File: src/rtl/hazard_pkg.sv
// Shared defaults and the response encoding for the pipeline hazard controller.
package hazard_pkg;
  localparam int REG_W_DEF     = 5;
  localparam int MD_CYCLES_DEF = 32;
  localparam int STAT_W_DEF    = 16;

  // Active hazard response for the current cycle, highest priority last.
  typedef enum logic [2:0] {
    RSP_NONE,
    RSP_LOADUSE,
    RSP_HILO,
    RSP_FLUSH,
    RSP_FREEZE
  } resp_e;
endpackage

File: src/rtl/hazard_ctrl_md_busy_counter.sv
// Mult/div occupancy counter: loads MD_CYCLES-1 on an accepted start, then counts down to idle.
module md_busy_counter #(
  parameter int MD_CYCLES = 32,
  parameter int CNT_W     = $clog2(MD_CYCLES)
) (
  input  logic             clk,
  input  logic             rst,
  input  logic             start,
  output logic [CNT_W-1:0] count,
  output logic             busy
);
  assign busy = (count != '0);

  // A start while busy is illegal upstream; it is dropped so the running op keeps its slot.
  always_ff @(posedge clk) begin
    if (rst)
      count <= '0;
    else if (start && !busy)
      count <= CNT_W'(MD_CYCLES - 1);
    else if (busy)
      count <= count - CNT_W'(1);
  end
endmodule

File: src/rtl/hazard_ctrl.sv
// Hazard controller for the 5-stage pipeline: stall, flush and freeze controls plus stall statistic.
module hazard_ctrl
  import hazard_pkg::*;
#(
  parameter int REG_W     = REG_W_DEF,
  parameter int MD_CYCLES = MD_CYCLES_DEF,
  parameter int STAT_W    = STAT_W_DEF
) (
  input  logic              clk,
  input  logic              rst,
  input  logic [REG_W-1:0]  ID_Rs,
  input  logic [REG_W-1:0]  ID_Rt,
  input  logic              ID_UseRs,
  input  logic              ID_UseRt,
  input  logic              ID_UseHiLo,
  input  logic [REG_W-1:0]  EX_Rd,
  input  logic              EX_WriteReg,
  input  logic              EX_MemToReg,
  input  logic              EX_MDStart,
  input  logic              Branch_Taken,
  input  logic              Mem_Wait,
  output logic              PC_En,
  output logic              IFID_En,
  output logic              IFID_Clr,
  output logic              IDEX_En,
  output logic              IDEX_Clr,
  output logic              EXMEM_En,
  output logic              EXMEM_Clr,
  output logic              MEMWB_En,
  output logic              MEMWB_Clr,
  output logic              MD_Busy,
  output logic [STAT_W-1:0] Stall_Cnt
);
  localparam int CNT_W = $clog2(MD_CYCLES);

  logic [CNT_W-1:0] md_count;
  logic             load_use, hilo_stall;
  resp_e            resp;

  // A frozen EX cannot launch, so the start only counts when memory is ready.
  md_busy_counter #(.MD_CYCLES(MD_CYCLES), .CNT_W(CNT_W)) u_md (
    .clk   (clk),
    .rst   (rst),
    .start (EX_MDStart & ~Mem_Wait),
    .count (md_count),
    .busy  (MD_Busy)
  );

  assign load_use = EX_MemToReg & EX_WriteReg & (EX_Rd != '0) &
                    ((ID_UseRs & (ID_Rs == EX_Rd)) | (ID_UseRt & (ID_Rt == EX_Rd)));
  assign hilo_stall = ID_UseHiLo & (md_count != '0);

  always_comb begin
    resp = RSP_NONE;
    if (Mem_Wait)          resp = RSP_FREEZE;
    else if (Branch_Taken) resp = RSP_FLUSH;
    else if (hilo_stall)   resp = RSP_HILO;
    else if (load_use)     resp = RSP_LOADUSE;
  end

  always_comb begin
    PC_En = 1'b1; IFID_En = 1'b1; IFID_Clr = 1'b0; IDEX_En = 1'b1; IDEX_Clr = 1'b0;
    EXMEM_En = 1'b1; EXMEM_Clr = 1'b0; MEMWB_En = 1'b1; MEMWB_Clr = 1'b0;
    case (resp)
      RSP_FREEZE: begin
        PC_En = 1'b0; IFID_En = 1'b0; IDEX_En = 1'b0; EXMEM_En = 1'b0; MEMWB_Clr = 1'b1;
      end
      RSP_FLUSH: begin
        IFID_Clr = 1'b1; IDEX_Clr = 1'b1;
      end
      RSP_HILO, RSP_LOADUSE: begin
        PC_En = 1'b0; IFID_En = 1'b0; IDEX_Clr = 1'b1;
      end
      default: ;
    endcase
    // Reset holds every stage empty regardless of hazard inputs.
    if (rst) begin
      PC_En = 1'b0; IFID_En = 1'b0; IDEX_En = 1'b0; EXMEM_En = 1'b0; MEMWB_En = 1'b0;
      IFID_Clr = 1'b1; IDEX_Clr = 1'b1; EXMEM_Clr = 1'b1; MEMWB_Clr = 1'b1;
    end
  end

  always_ff @(posedge clk) begin
    if (rst)
      Stall_Cnt <= '0;
    else if (!PC_En && (Stall_Cnt != '1))
      Stall_Cnt <= Stall_Cnt + STAT_W'(1);
  end
endmodule

File: config.mk
export PLATFORM = asap7
export DESIGN_NAME = hazard_ctrl
export DESIGN_NICKNAME = d
export VERILOG_FILES = /design/src/rtl/hazard_pkg.sv /design/src/rtl/hazard_ctrl_md_busy_counter.sv /design/src/rtl/hazard_ctrl.sv
export SDC_FILE = /design/constraint.sdc
export NUM_CORES = 1
export LEC_CHECK = 0
export BUFFER_PORTS_ARGS = -buffer_cell BUFx2_ASAP7_75t_R
export CAP_MARGIN = 0
export CORE_AREA = 3 3 9.7 9.9
export CORNER = BC
export CTS_CLUSTER_SIZE = 14
export DETAILED_ROUTE_END_ITERATION = 8
export DIE_AREA = 0 0 12.7 12.9
export HOLD_SLACK_MARGIN = 12.0
export MAX_ROUTING_LAYER = M5
export PLACE_DENSITY = 0.75
export SLEW_MARGIN = 25
export SYNTH_ARGS = -nofsm -noshare
export SYNTH_HDL_FRONTEND = slang
export SYNTH_HIERARCHICAL = 1
export SYNTH_MINIMUM_KEEP_SIZE = 0
export SYNTH_SLANG_ARGS = --single-unit
export TNS_END_PERCENT = 100
File: constraint.sdc
# times in ps, capacitances in fF
create_clock -name clk -period 245 [get_ports clk]
set_clock_uncertainty 5 [all_clocks]
set_input_delay 49 -clock clk [delete_from_list [all_inputs] [get_ports clk]]
set_output_delay 49 -clock clk [all_outputs]
set_load 2 [all_outputs]
==> results of run 1 <==
flip-flops by register name, indices dropped and copies added (netlist names):
| signal | cells |
|---|---|
| Stall_Cnt | 16 |
| u_md/count | 5 |
cell families after synthesis:
kind of cell	synth area share [%]
buffers and inverters	10.26
AOI/OAI and AO/OA	18.88
DFF	31.23
and+or+nand+nor	29.00
xor gates and xnor gates	10.63
cell usage in the layout, fill, tap and decap left out:
master,instances
NAND2x2,1
OR3x1,2
OR2x2,1
INVx1,28
AO221x1,1
AND3x2,2
OAI21x1,1
BUFx12,1
BUFx6f,1
OR4x1,1
AND2x2,8
OA211x2,2
OA21x2,5
AO21x1,15
NOR2x1,6
AND4x2,1
XNOR2x2,13
NAND3x2,1
AO32x1,1
AND5x1,1
BUFx2,50
NAND3x1,1
OA31x2,1
AND3x1,14
AO31x2,1
AND4x1,4
INVx2,1
OR5x1,7
BUFx3,20
AOI21x1,7
DFFHQNx1,21
NAND2x1,7
where the power goes:
part           switching [mW]  internal (mW)  total, mW
Sequential            0.00977          0.156      0.165
Combinational           0.100          0.127      0.227
Clock                  0.0411         0.0443     0.0853
Total                   0.151          0.327      0.477
routing by layer:
| metal | vias up | share of wire [%] |
|---|---|---|
| M2 | 804 | 31 |
| M4 | 38 | 9.8 |
| M1 | 674 | - |
| M5 | 0 | 14 |
| M7 | - | 0 |
| M6 | 0 | 0 |
| M3 | 102 | 44 |
worst max-delay path by stage:
stage	start	to	slack, ps	cells after the start
final	u_md/count[4]	PC_En	-2	6
after global routing	u_md/count[4]	IFID_En	-9	6
after CTS	u_md/count[2]	PC_En	-2	6
after detailed placement	EX_Rd[4]	Stall_Cnt[13]	11	8
after global placement	EX_Rd[4]	Stall_Cnt[13]	13	8
after floorplan	Stall_Cnt[1]	Stall_Cnt[11]	0.8	7
synthesized netlist by cell type, drive strengths merged:
library cell,number
OR4,1
OA31,1
AO31,1
AO21,15
XNOR2,13
NOR2,6
AND2,8
AO221,1
DFFHQN,21
AND4,5
OR5,7
OA211,2
OA21,5
AND3,16
BUF,8
AND5,1
NAND2,8
OR3,2
AOI21,7
INV,29
NAND3,2
OAI21,1
OR2,1
AO32,1
worst max-delay path: cells and delay by family (launching register included):
family / cells / cell delay (ps)
AO/OA/AOI/OAI: 2 / 27
buffers and inverters: 2 / 27
flip-flops: 1 / 45
AND/OR/NAND/NOR: 2 / 58
final cells by class:
| class | count | area, µm² | area share [%] |
|---|---|---|---|
| clock buffers | 4 | 0.4520 | 1.735 |
| multi-input cells | 104 | 11.47 | 44.04 |
| inverters | 29 | 1.283 | 4.924 |
| repair buffers | 68 | 5.322 | 20.43 |
| flip-flops and latches | 21 | 6.124 | 23.50 |
| well taps | 48 | 1.400 | 5.372 |
repair_timing:
| item | CTS | global route |
|---|---|---|
| pin swaps | 3 | 2 |
| endpoints found under the setup margin | 3 | 3 |
| setup buffers | 3 | 2 |
| resized for setup | 3 | 0 |
per-stage QoR:
step | total power, mW | utilization, % | area, µm²
6_report | 0.4774 | 60.54 | 26.05
4_1_cts | 0.4760 | 60.13 | 25.88
2_1_floorplan | 0.3316 | - | 19.61
3_5_place_dp | 0.3845 | 58.37 | 25.12
3_3_place_gp | 0.3834 | 58.37 | 25.12
5_1_grt | 0.4948 | 60.54 | 26.05
==> metrics.cfg, run 1 <==
[run_status]
outcome = finished with violations
violations = setup timing

[setup_path]
critPathMostFrequentCell = AOI21x1
cp_cell_sequence = INVx2 -> OR5x1 -> AOI21x1 -> AND2x2 -> AOI21x1 -> BUFx3
crit_type = reg2out
cp-start-kind = register
cpPeakStageDelay_ps = 45
r2r_slack_ps = 14
worstSetupEndpointType = output port
rr_startpoint = Stall_Cnt[0]
cp_data_arrival_time_ps = 193
worstRegToRegCells = 7
cp_max_fo = 4
timing.rr.end = Stall_Cnt[11]
slowest_stage = DFFHQNx1
critical_path_required_ps = 191

[cells_and_area]
final_cells = 274
diodes = 0
drive_above_1_share_pct = 48.23
nets = 252
syn2layout_area_growth_pct = 32.86
fillCellCount = 234

[global_routing]
grt_usage_pct = 4.667
m3_usage_pct = 6.787
grt_pass1_wl_um = 754
grt_pass1_vias = 1519
grt_util_m4_pct = 1.961
grtUsagem2_pct = 6.155
grt_max_degree = 14
grt_overflow = 0
grt-busiest-layer = M3

[pwr]
p_per_area_mw_per_mm2 = 18320
p_leak_nw = 17.60
vdd_ir_drop_max_mv = 4.003

[floorplan]
start_util_pct = 45.56
die_area_um2 = 163.8
die_y_um = 12.90
num_rows = 24
coreArea_um2 = 43.04
die_w_um = 12.70
boundaryPins = 51

[clock_tree]
cts_buffer_depth = 2
cts_tree = built
clockRootBuffer = BUFx2
h-tree-depth = 1
numCtsBuffers = 3
cts_sinks = 21
clk_latency_ps = 36
clkSlewWorstSetupHoldPaths_ps = 25
ctsHoldBuffers = 0

[yosys]
synthCells = 162
avgSynthCellArea_um2 = 0.1210
synth_nets = 187
synthTopCellsByArea = DFFHQNx1, XNOR2x2, AO21x1
synth_top_area_share_pct = 31.23
synth_seq_cells = 21
synth.yosys.seq_area_share_pct = 31.23
yosys.area.top_type = DFFHQNx1
yosys_warnings = 33
yosysUniqueCellTypes = 30
synth.cell_area_um2 = 19.61

[detailed_routing]
drtPass1Iterations = 2
wl_um = 488
num_vias = 1618
routed_via_density = 5.905
route.m3.wl_um = 216
drcViolationCount = 0
m2_length_um = 153
postRouteAntennaNets = 0
wl_m4_um = 48
wl_per_cell_um = 1.781
initialDrtViolationCount = 21

[hold_path]
min_to = Stall_Cnt[14]
min_from = rst
whs_path_depth = 3
hold_class = in2reg

[sta]
hold_violations = 0
drv_slew = 0
rsz0062_at_grt = true
worst_pin_slew_ps = 38.42
whs_ps = 31.07
clock.fmax_mhz = 4050
max_slew_margin_pct = 87.99
period_needed_ps = 246.9
setup_tns_ps = -4.783
finalCritPeriodShare_pct = 100.8
setup_violations = 3
setup_ws_ps = -1.905

[flow_run]
cap_violations = 0

[placed_design]
dp_hpwl_um = 438
portBuffers = 50
post-place-ws_ps = 11.08
gp_congestion = 0.5741
dp_cells = 265

No activity file was read; power rests on OpenSTA's default activity.
==> run 2, diff against run 1 <==
- CAP_MARGIN: 0 -> not set
- MAX_ROUTING_LAYER: M5 -> not set
- PLACE_DENSITY: 0.75 -> not set
- PLACE_DENSITY_LB_ADDON: not set -> 0.15
==> run 2 against run 1 <==
Against the previous run: the run still ends with setup timing unresolved; sequential cell count stayed put; via count is 0.25% lower; critical path depth stayed put; sequential share of layout area is 0.39 points higher; final area is 1.6% lower; highest routed layer unchanged.
==> metrics.cfg, run 2 (synthesis gave the netlist of run 1 again) <==
[sta]
clock.fmax_mhz = 4038
rsz0062_at_grt = true
drv_slew = 0
hold_violations = 0
worst_pin_slew_ps = 38.42
setup_ws_ps = -2.649
setup_violations = 3
period_needed_ps = 247.6
max_slew_margin_pct = 87.99
finalCritPeriodShare_pct = 101.1

[setup_path]
critical_path_required_ps = 191
cp_max_fo = 4
cp_data_arrival_time_ps = 194
worstSetupEndpointType = output port
cp-start-kind = register
cpPeakStageDelay_ps = 45
cpLargestDelayFamily = simple AND/OR/NAND/NOR gates
crit_type = reg2out
cp_cell_sequence = INVx2 -> OR5x1 -> AOI21x1 -> AND2x2 -> AOI21x1 -> BUFx3
critPathMostFrequentCell = AOI21x1
slowest_stage = DFFHQNx1
worst-path-buf-inv = 2

[placed_design]
post-place-ws_ps = 5.243
dp_cells = 265
gp_congestion = 0.5125
dp_hpwl_um = 458.2
portBuffers = 50

[clock_tree]
clkSlewWorstSetupHoldPaths_ps = 27
clockRootBuffer = BUFx2
h-tree-depth = 1
clk_latency_ps = 36
ctsHoldBuffers = 0
cts_tree = built
cts_buffer_depth = 2
numCtsBuffers = 3
cts_sinks = 21

[global_routing]
grt_usage_pct = 3.870
grt_pass1_wl_um = 807
grt_overflow = 0
grt_max_degree = 14
grt_pass1_vias = 1633

[cells_and_area]
max_flop_register = Stall_Cnt
final_cells = 271
fillCellCount = 272
final_cell_mix = BUFx2, INVx1, DFFHQNx1, BUFx3, AO21x1
syn2layout_area_growth_pct = 30.71
largest_register_ffs = 16
drive_above_1_share_pct = 47.53
final_common_cell = BUFx2
diodes = 0
top_regs = Stall_Cnt: 16 flops, u_md/count: 5 flops
nets = 249

[floorplan]
die_w_um = 12.70
die_area_um2 = 163.8
die_y_um = 12.90
start_util_pct = 45.56
boundaryPins = 51
coreArea_um2 = 43.04
num_rows = 24

[pwr]
p_leak_nw = 17.11
p_per_area_mw_per_mm2 = 17420
vdd_ir_drop_max_mv = 2.910

[flow_run]
cap_violations = 0

[detailed_routing]
routed_via_density = 5.956
wl_per_cell_um = 1.900
postRouteAntennaNets = 0
drcViolationCount = 0
initialDrtViolationCount = 29
num_vias = 1614
drtPass1Iterations = 5
wl_um = 515

[run_status]
violations = setup timing
outcome = finished with violations

[hold_path]
hold_class = in2reg

-- run 2: cell count changes in the layout (fill, tap and decap cells not counted) --
cell    change
BUFx3       -3
BUFx12      -1
BUFx2       +1
-- run 2: path summary, 6_finish.rpt --
check	start	to	slack (ps)	cells past startpoint
hold reg to reg	Stall_Cnt[15]	Stall_Cnt[15]	34	1
setup reg to reg	Stall_Cnt[4]	Stall_Cnt[11]	8	7
hold / removal	rst	Stall_Cnt[15]	31	3
setup / recovery	u_md/count[4]	PC_En	-3	6
-- run 2: per-layer routing --
| metal | track usage (%) | up-vias | wire length, µm |
|---|---|---|---|
| M3 | 7.082 | 76 | 226 |
| M7 | 0 | - | 0 |
| M1 | - | 667 | - |
| M4 | 2.009 | 41 | 47 |
| M2 | 5.954 | 830 | 147 |
| M6 | 0 | 0 | 0 |
| M5 | 4.297 | 0 | 94 |
-- run 2: cell type report --
| cell class | count | area, µm² | area share [%] |
|---|---|---|---|
| inverters | 29 | 1.283 | 5.006 |
| well taps | 48 | 1.400 | 5.461 |
| repair buffers | 65 | 5.059 | 19.74 |
| multi-input cells | 104 | 11.47 | 44.77 |
| clock buffers | 4 | 0.2916 | 1.138 |
| flip-flops and latches | 21 | 6.124 | 23.89 |
-- run 2: repair_timing --
| action | in CTS | in global routing |
|---|---|---|
| setup endpoints to repair | 3 | 3 |
| pin swaps | 3 | 1 |
| setup buffers | 1 | 1 |
| resized for setup | 3 | 0 |
-- run 2: worst reg2reg max path: stages (launching register included) --
cell and delay [ps]:
DFFHQNx1 42, OR3x1 28, OR5x1 38, OR5x1 38, AND3x2 22, BUFx6f 21, NAND3x2 14, AND3x2 22
-- run 2: metrics by stage --
step           hold slack, ps  cell area [µm²]  power [mW]  util [%]  TNS, ps
6_report                31.50            25.63      0.4465     59.55   -6.704
5_1_grt                 30.86            25.63      0.4630     59.55   -30.71
4_1_cts                 31.03            25.54      0.4475     59.35   -17.14
3_5_place_dp            33.51            25.12      0.3866     58.37        0
3_3_place_gp            33.80            25.12      0.3833     58.37        0
2_1_floorplan           31.84            19.61      0.3316         -        0
-- run 2: report_power, final --
part	internal (mW)	switching, mW	leakage (nW)
Clock	0.0219	0.0413	0.174
Sequential	0.156	0.00989	3.44
Combinational	0.118	0.100	13.5
Total	0.295	0.151	17.1
==> run 3, diff against run 2 <==
- RECOVER_POWER: not set -> 25
- SLEW_MARGIN: 25 -> not set
==> run 3 against run 2 <==
Against the previous run: the flow still finishes with violations (setup timing); register-to-register slack about the same; clock power about the same; hold slack improved by 2.6 ps; via count increased by 0.62%; global-route usage unchanged; first-iteration DRC count unchanged; largest cell class unchanged.
==> metrics.cfg, run 3 (synthesis gave the netlist of run 1 again) <==
[sta]
hold_violations = 0
worst_pin_slew_ps = 38.42
setup_ws_ps = -2.530
whs_ps = 34.09
period_needed_ps = 247.5
setup_violations = 3
finalCritPeriodShare_pct = 101.0
setup_tns_ps = -6.348
rsz0062_at_grt = true
clock.fmax_mhz = 4040
max_slew_margin_pct = 87.99
drv_slew = 0

[placed_design]
dp_hpwl_um = 458.2
dpl_cell_area_um2 = 25.12
portBuffers = 50
dp_cells = 265
gp_congestion = 0.5125
post-place-ws_ps = 5.243

[run_status]
outcome = finished with violations
violations = setup timing

[cells_and_area]
fillCellCount = 271
top_regs = Stall_Cnt: 16 flops, u_md/count: 5 flops
largest_register_ffs = 16
nets = 249
final_cell_mix = BUFx2, INVx1, DFFHQNx1, AO21x1, BUFx3
drive_above_1_share_pct = 47.09
final_common_cell = BUFx2
design_area_um2 = 25.59
final_cells = 271
fin_util_pct = 59.45
max_flop_register = Stall_Cnt
diodes = 0
syn2layout_area_growth_pct = 30.48

[floorplan]
boundaryPins = 51
die_w_um = 12.70
coreArea_um2 = 43.04
die_y_um = 12.90
num_rows = 24
die_area_um2 = 163.8
start_util_pct = 45.56

[detailed_routing]
drcViolationCount = 0
wl_per_cell_um = 1.904
initialDrtViolationCount = 29
routed_via_density = 5.993
num_vias = 1624
wl_um = 516
postRouteAntennaNets = 0
drtPass1Iterations = 5

[setup_path]
timing.rr.end = Stall_Cnt[11]
worstRegToRegCells = 7
cp-start-kind = register
r2r_slack_ps = 8
critical_path_required_ps = 191
rr_startpoint = Stall_Cnt[4]
cp_data_arrival_time_ps = 194
cp_max_fo = 4
worstSetupEndpointType = output port
crit_type = reg2out

[clock_tree]
cts_sinks = 21
clk_latency_ps = 36
clkSlewWorstSetupHoldPaths_ps = 27
ctsHoldBuffers = 0
cts_buffer_depth = 2
cts_tree = built
h-tree-depth = 1
clockRootBuffer = BUFx2
numCtsBuffers = 3

[global_routing]
grt_usage_pct = 3.870
grt_overflow = 0
grt_pass1_wl_um = 807
grt_pass1_vias = 1633
grt_max_degree = 14

[hold_path]
min_from = Stall_Cnt[15]
whs_path_depth = 1
min_to = Stall_Cnt[15]
hold_class = reg2reg

[flow_run]
cap_violations = 0

[pwr]
p_leak_nw = 17.02
p_per_area_mw_per_mm2 = 17340
power_mw = 0.4436
vdd_ir_drop_max_mv = 2.905

[run 3: worst max-delay path by stage]
| stage | slack (ps) | from | depth (start not counted) | endpoint |
|---|---|---|---|---|
| after floorplan | 0.8 | Stall_Cnt[1] | 7 | Stall_Cnt[11] |
| after global placement | 7 | EX_Rd[4] | 8 | Stall_Cnt[11] |
| after detailed placement | 5 | EX_Rd[4] | 8 | Stall_Cnt[11] |
| after CTS | -6 | u_md/count[2] | 6 | PC_En |
| after global routing | -11 | u_md/count[4] | 6 | PC_En |
| final | -3 | u_md/count[4] | 6 | PC_En |
[run 3: layout make-up]
cell class / count / area (µm²) / area share, %
Clock buffer: 4 / 0.2916 / 1.140
Inverter: 29 / 1.283 / 5.014
Multi-Input combinational cell: 104 / 11.46 / 44.79
Sequential cell: 21 / 6.124 / 23.93
Tap cell: 48 / 1.400 / 5.470
Timing Repair Buffer: 65 / 5.030 / 19.66
[run 3: critical path, stage by stage, from the launching register on]
cell      delay [ps]
DFFHQNx1          45
INVx2             10
OR5x1             40
AOI21x1           15
AND2x2            18
AOI21x1           10
BUFx3             17
[run 3: metal layers]
| layer | routed length [µm] | global-route usage (%) | up-vias |
|---|---|---|---|
| M2 | 147 | 5.954 | 834 |
| M5 | 94 | 4.297 | 0 |
| M4 | 48 | 2.009 | 41 |
| M3 | 225 | 7.082 | 82 |
| M1 | - | - | 667 |
| M7 | 0 | 0 | - |
| M6 | 0 | 0 | 0 |
[run 3: what timing repair did]
action / in CTS / in global routing
setup buffers: 1 / 1
cloned: 0 / 0
resized for setup: 3 / 0
pin swaps: 3 / 1
setup endpoints to repair: 3 / 3
[run 3: where the power goes]
| part | total, mW | internal, mW | leakage, nW | switching [mW] |
|---|---|---|---|---|
| clock network | 0.0632 | 0.0219 | 0.174 | 0.0413 |
| registers | 0.165 | 0.156 | 3.44 | 0.00979 |
| logic | 0.215 | 0.115 | 13.4 | 0.100 |
| total | 0.444 | 0.292 | 17.0 | 0.151 |
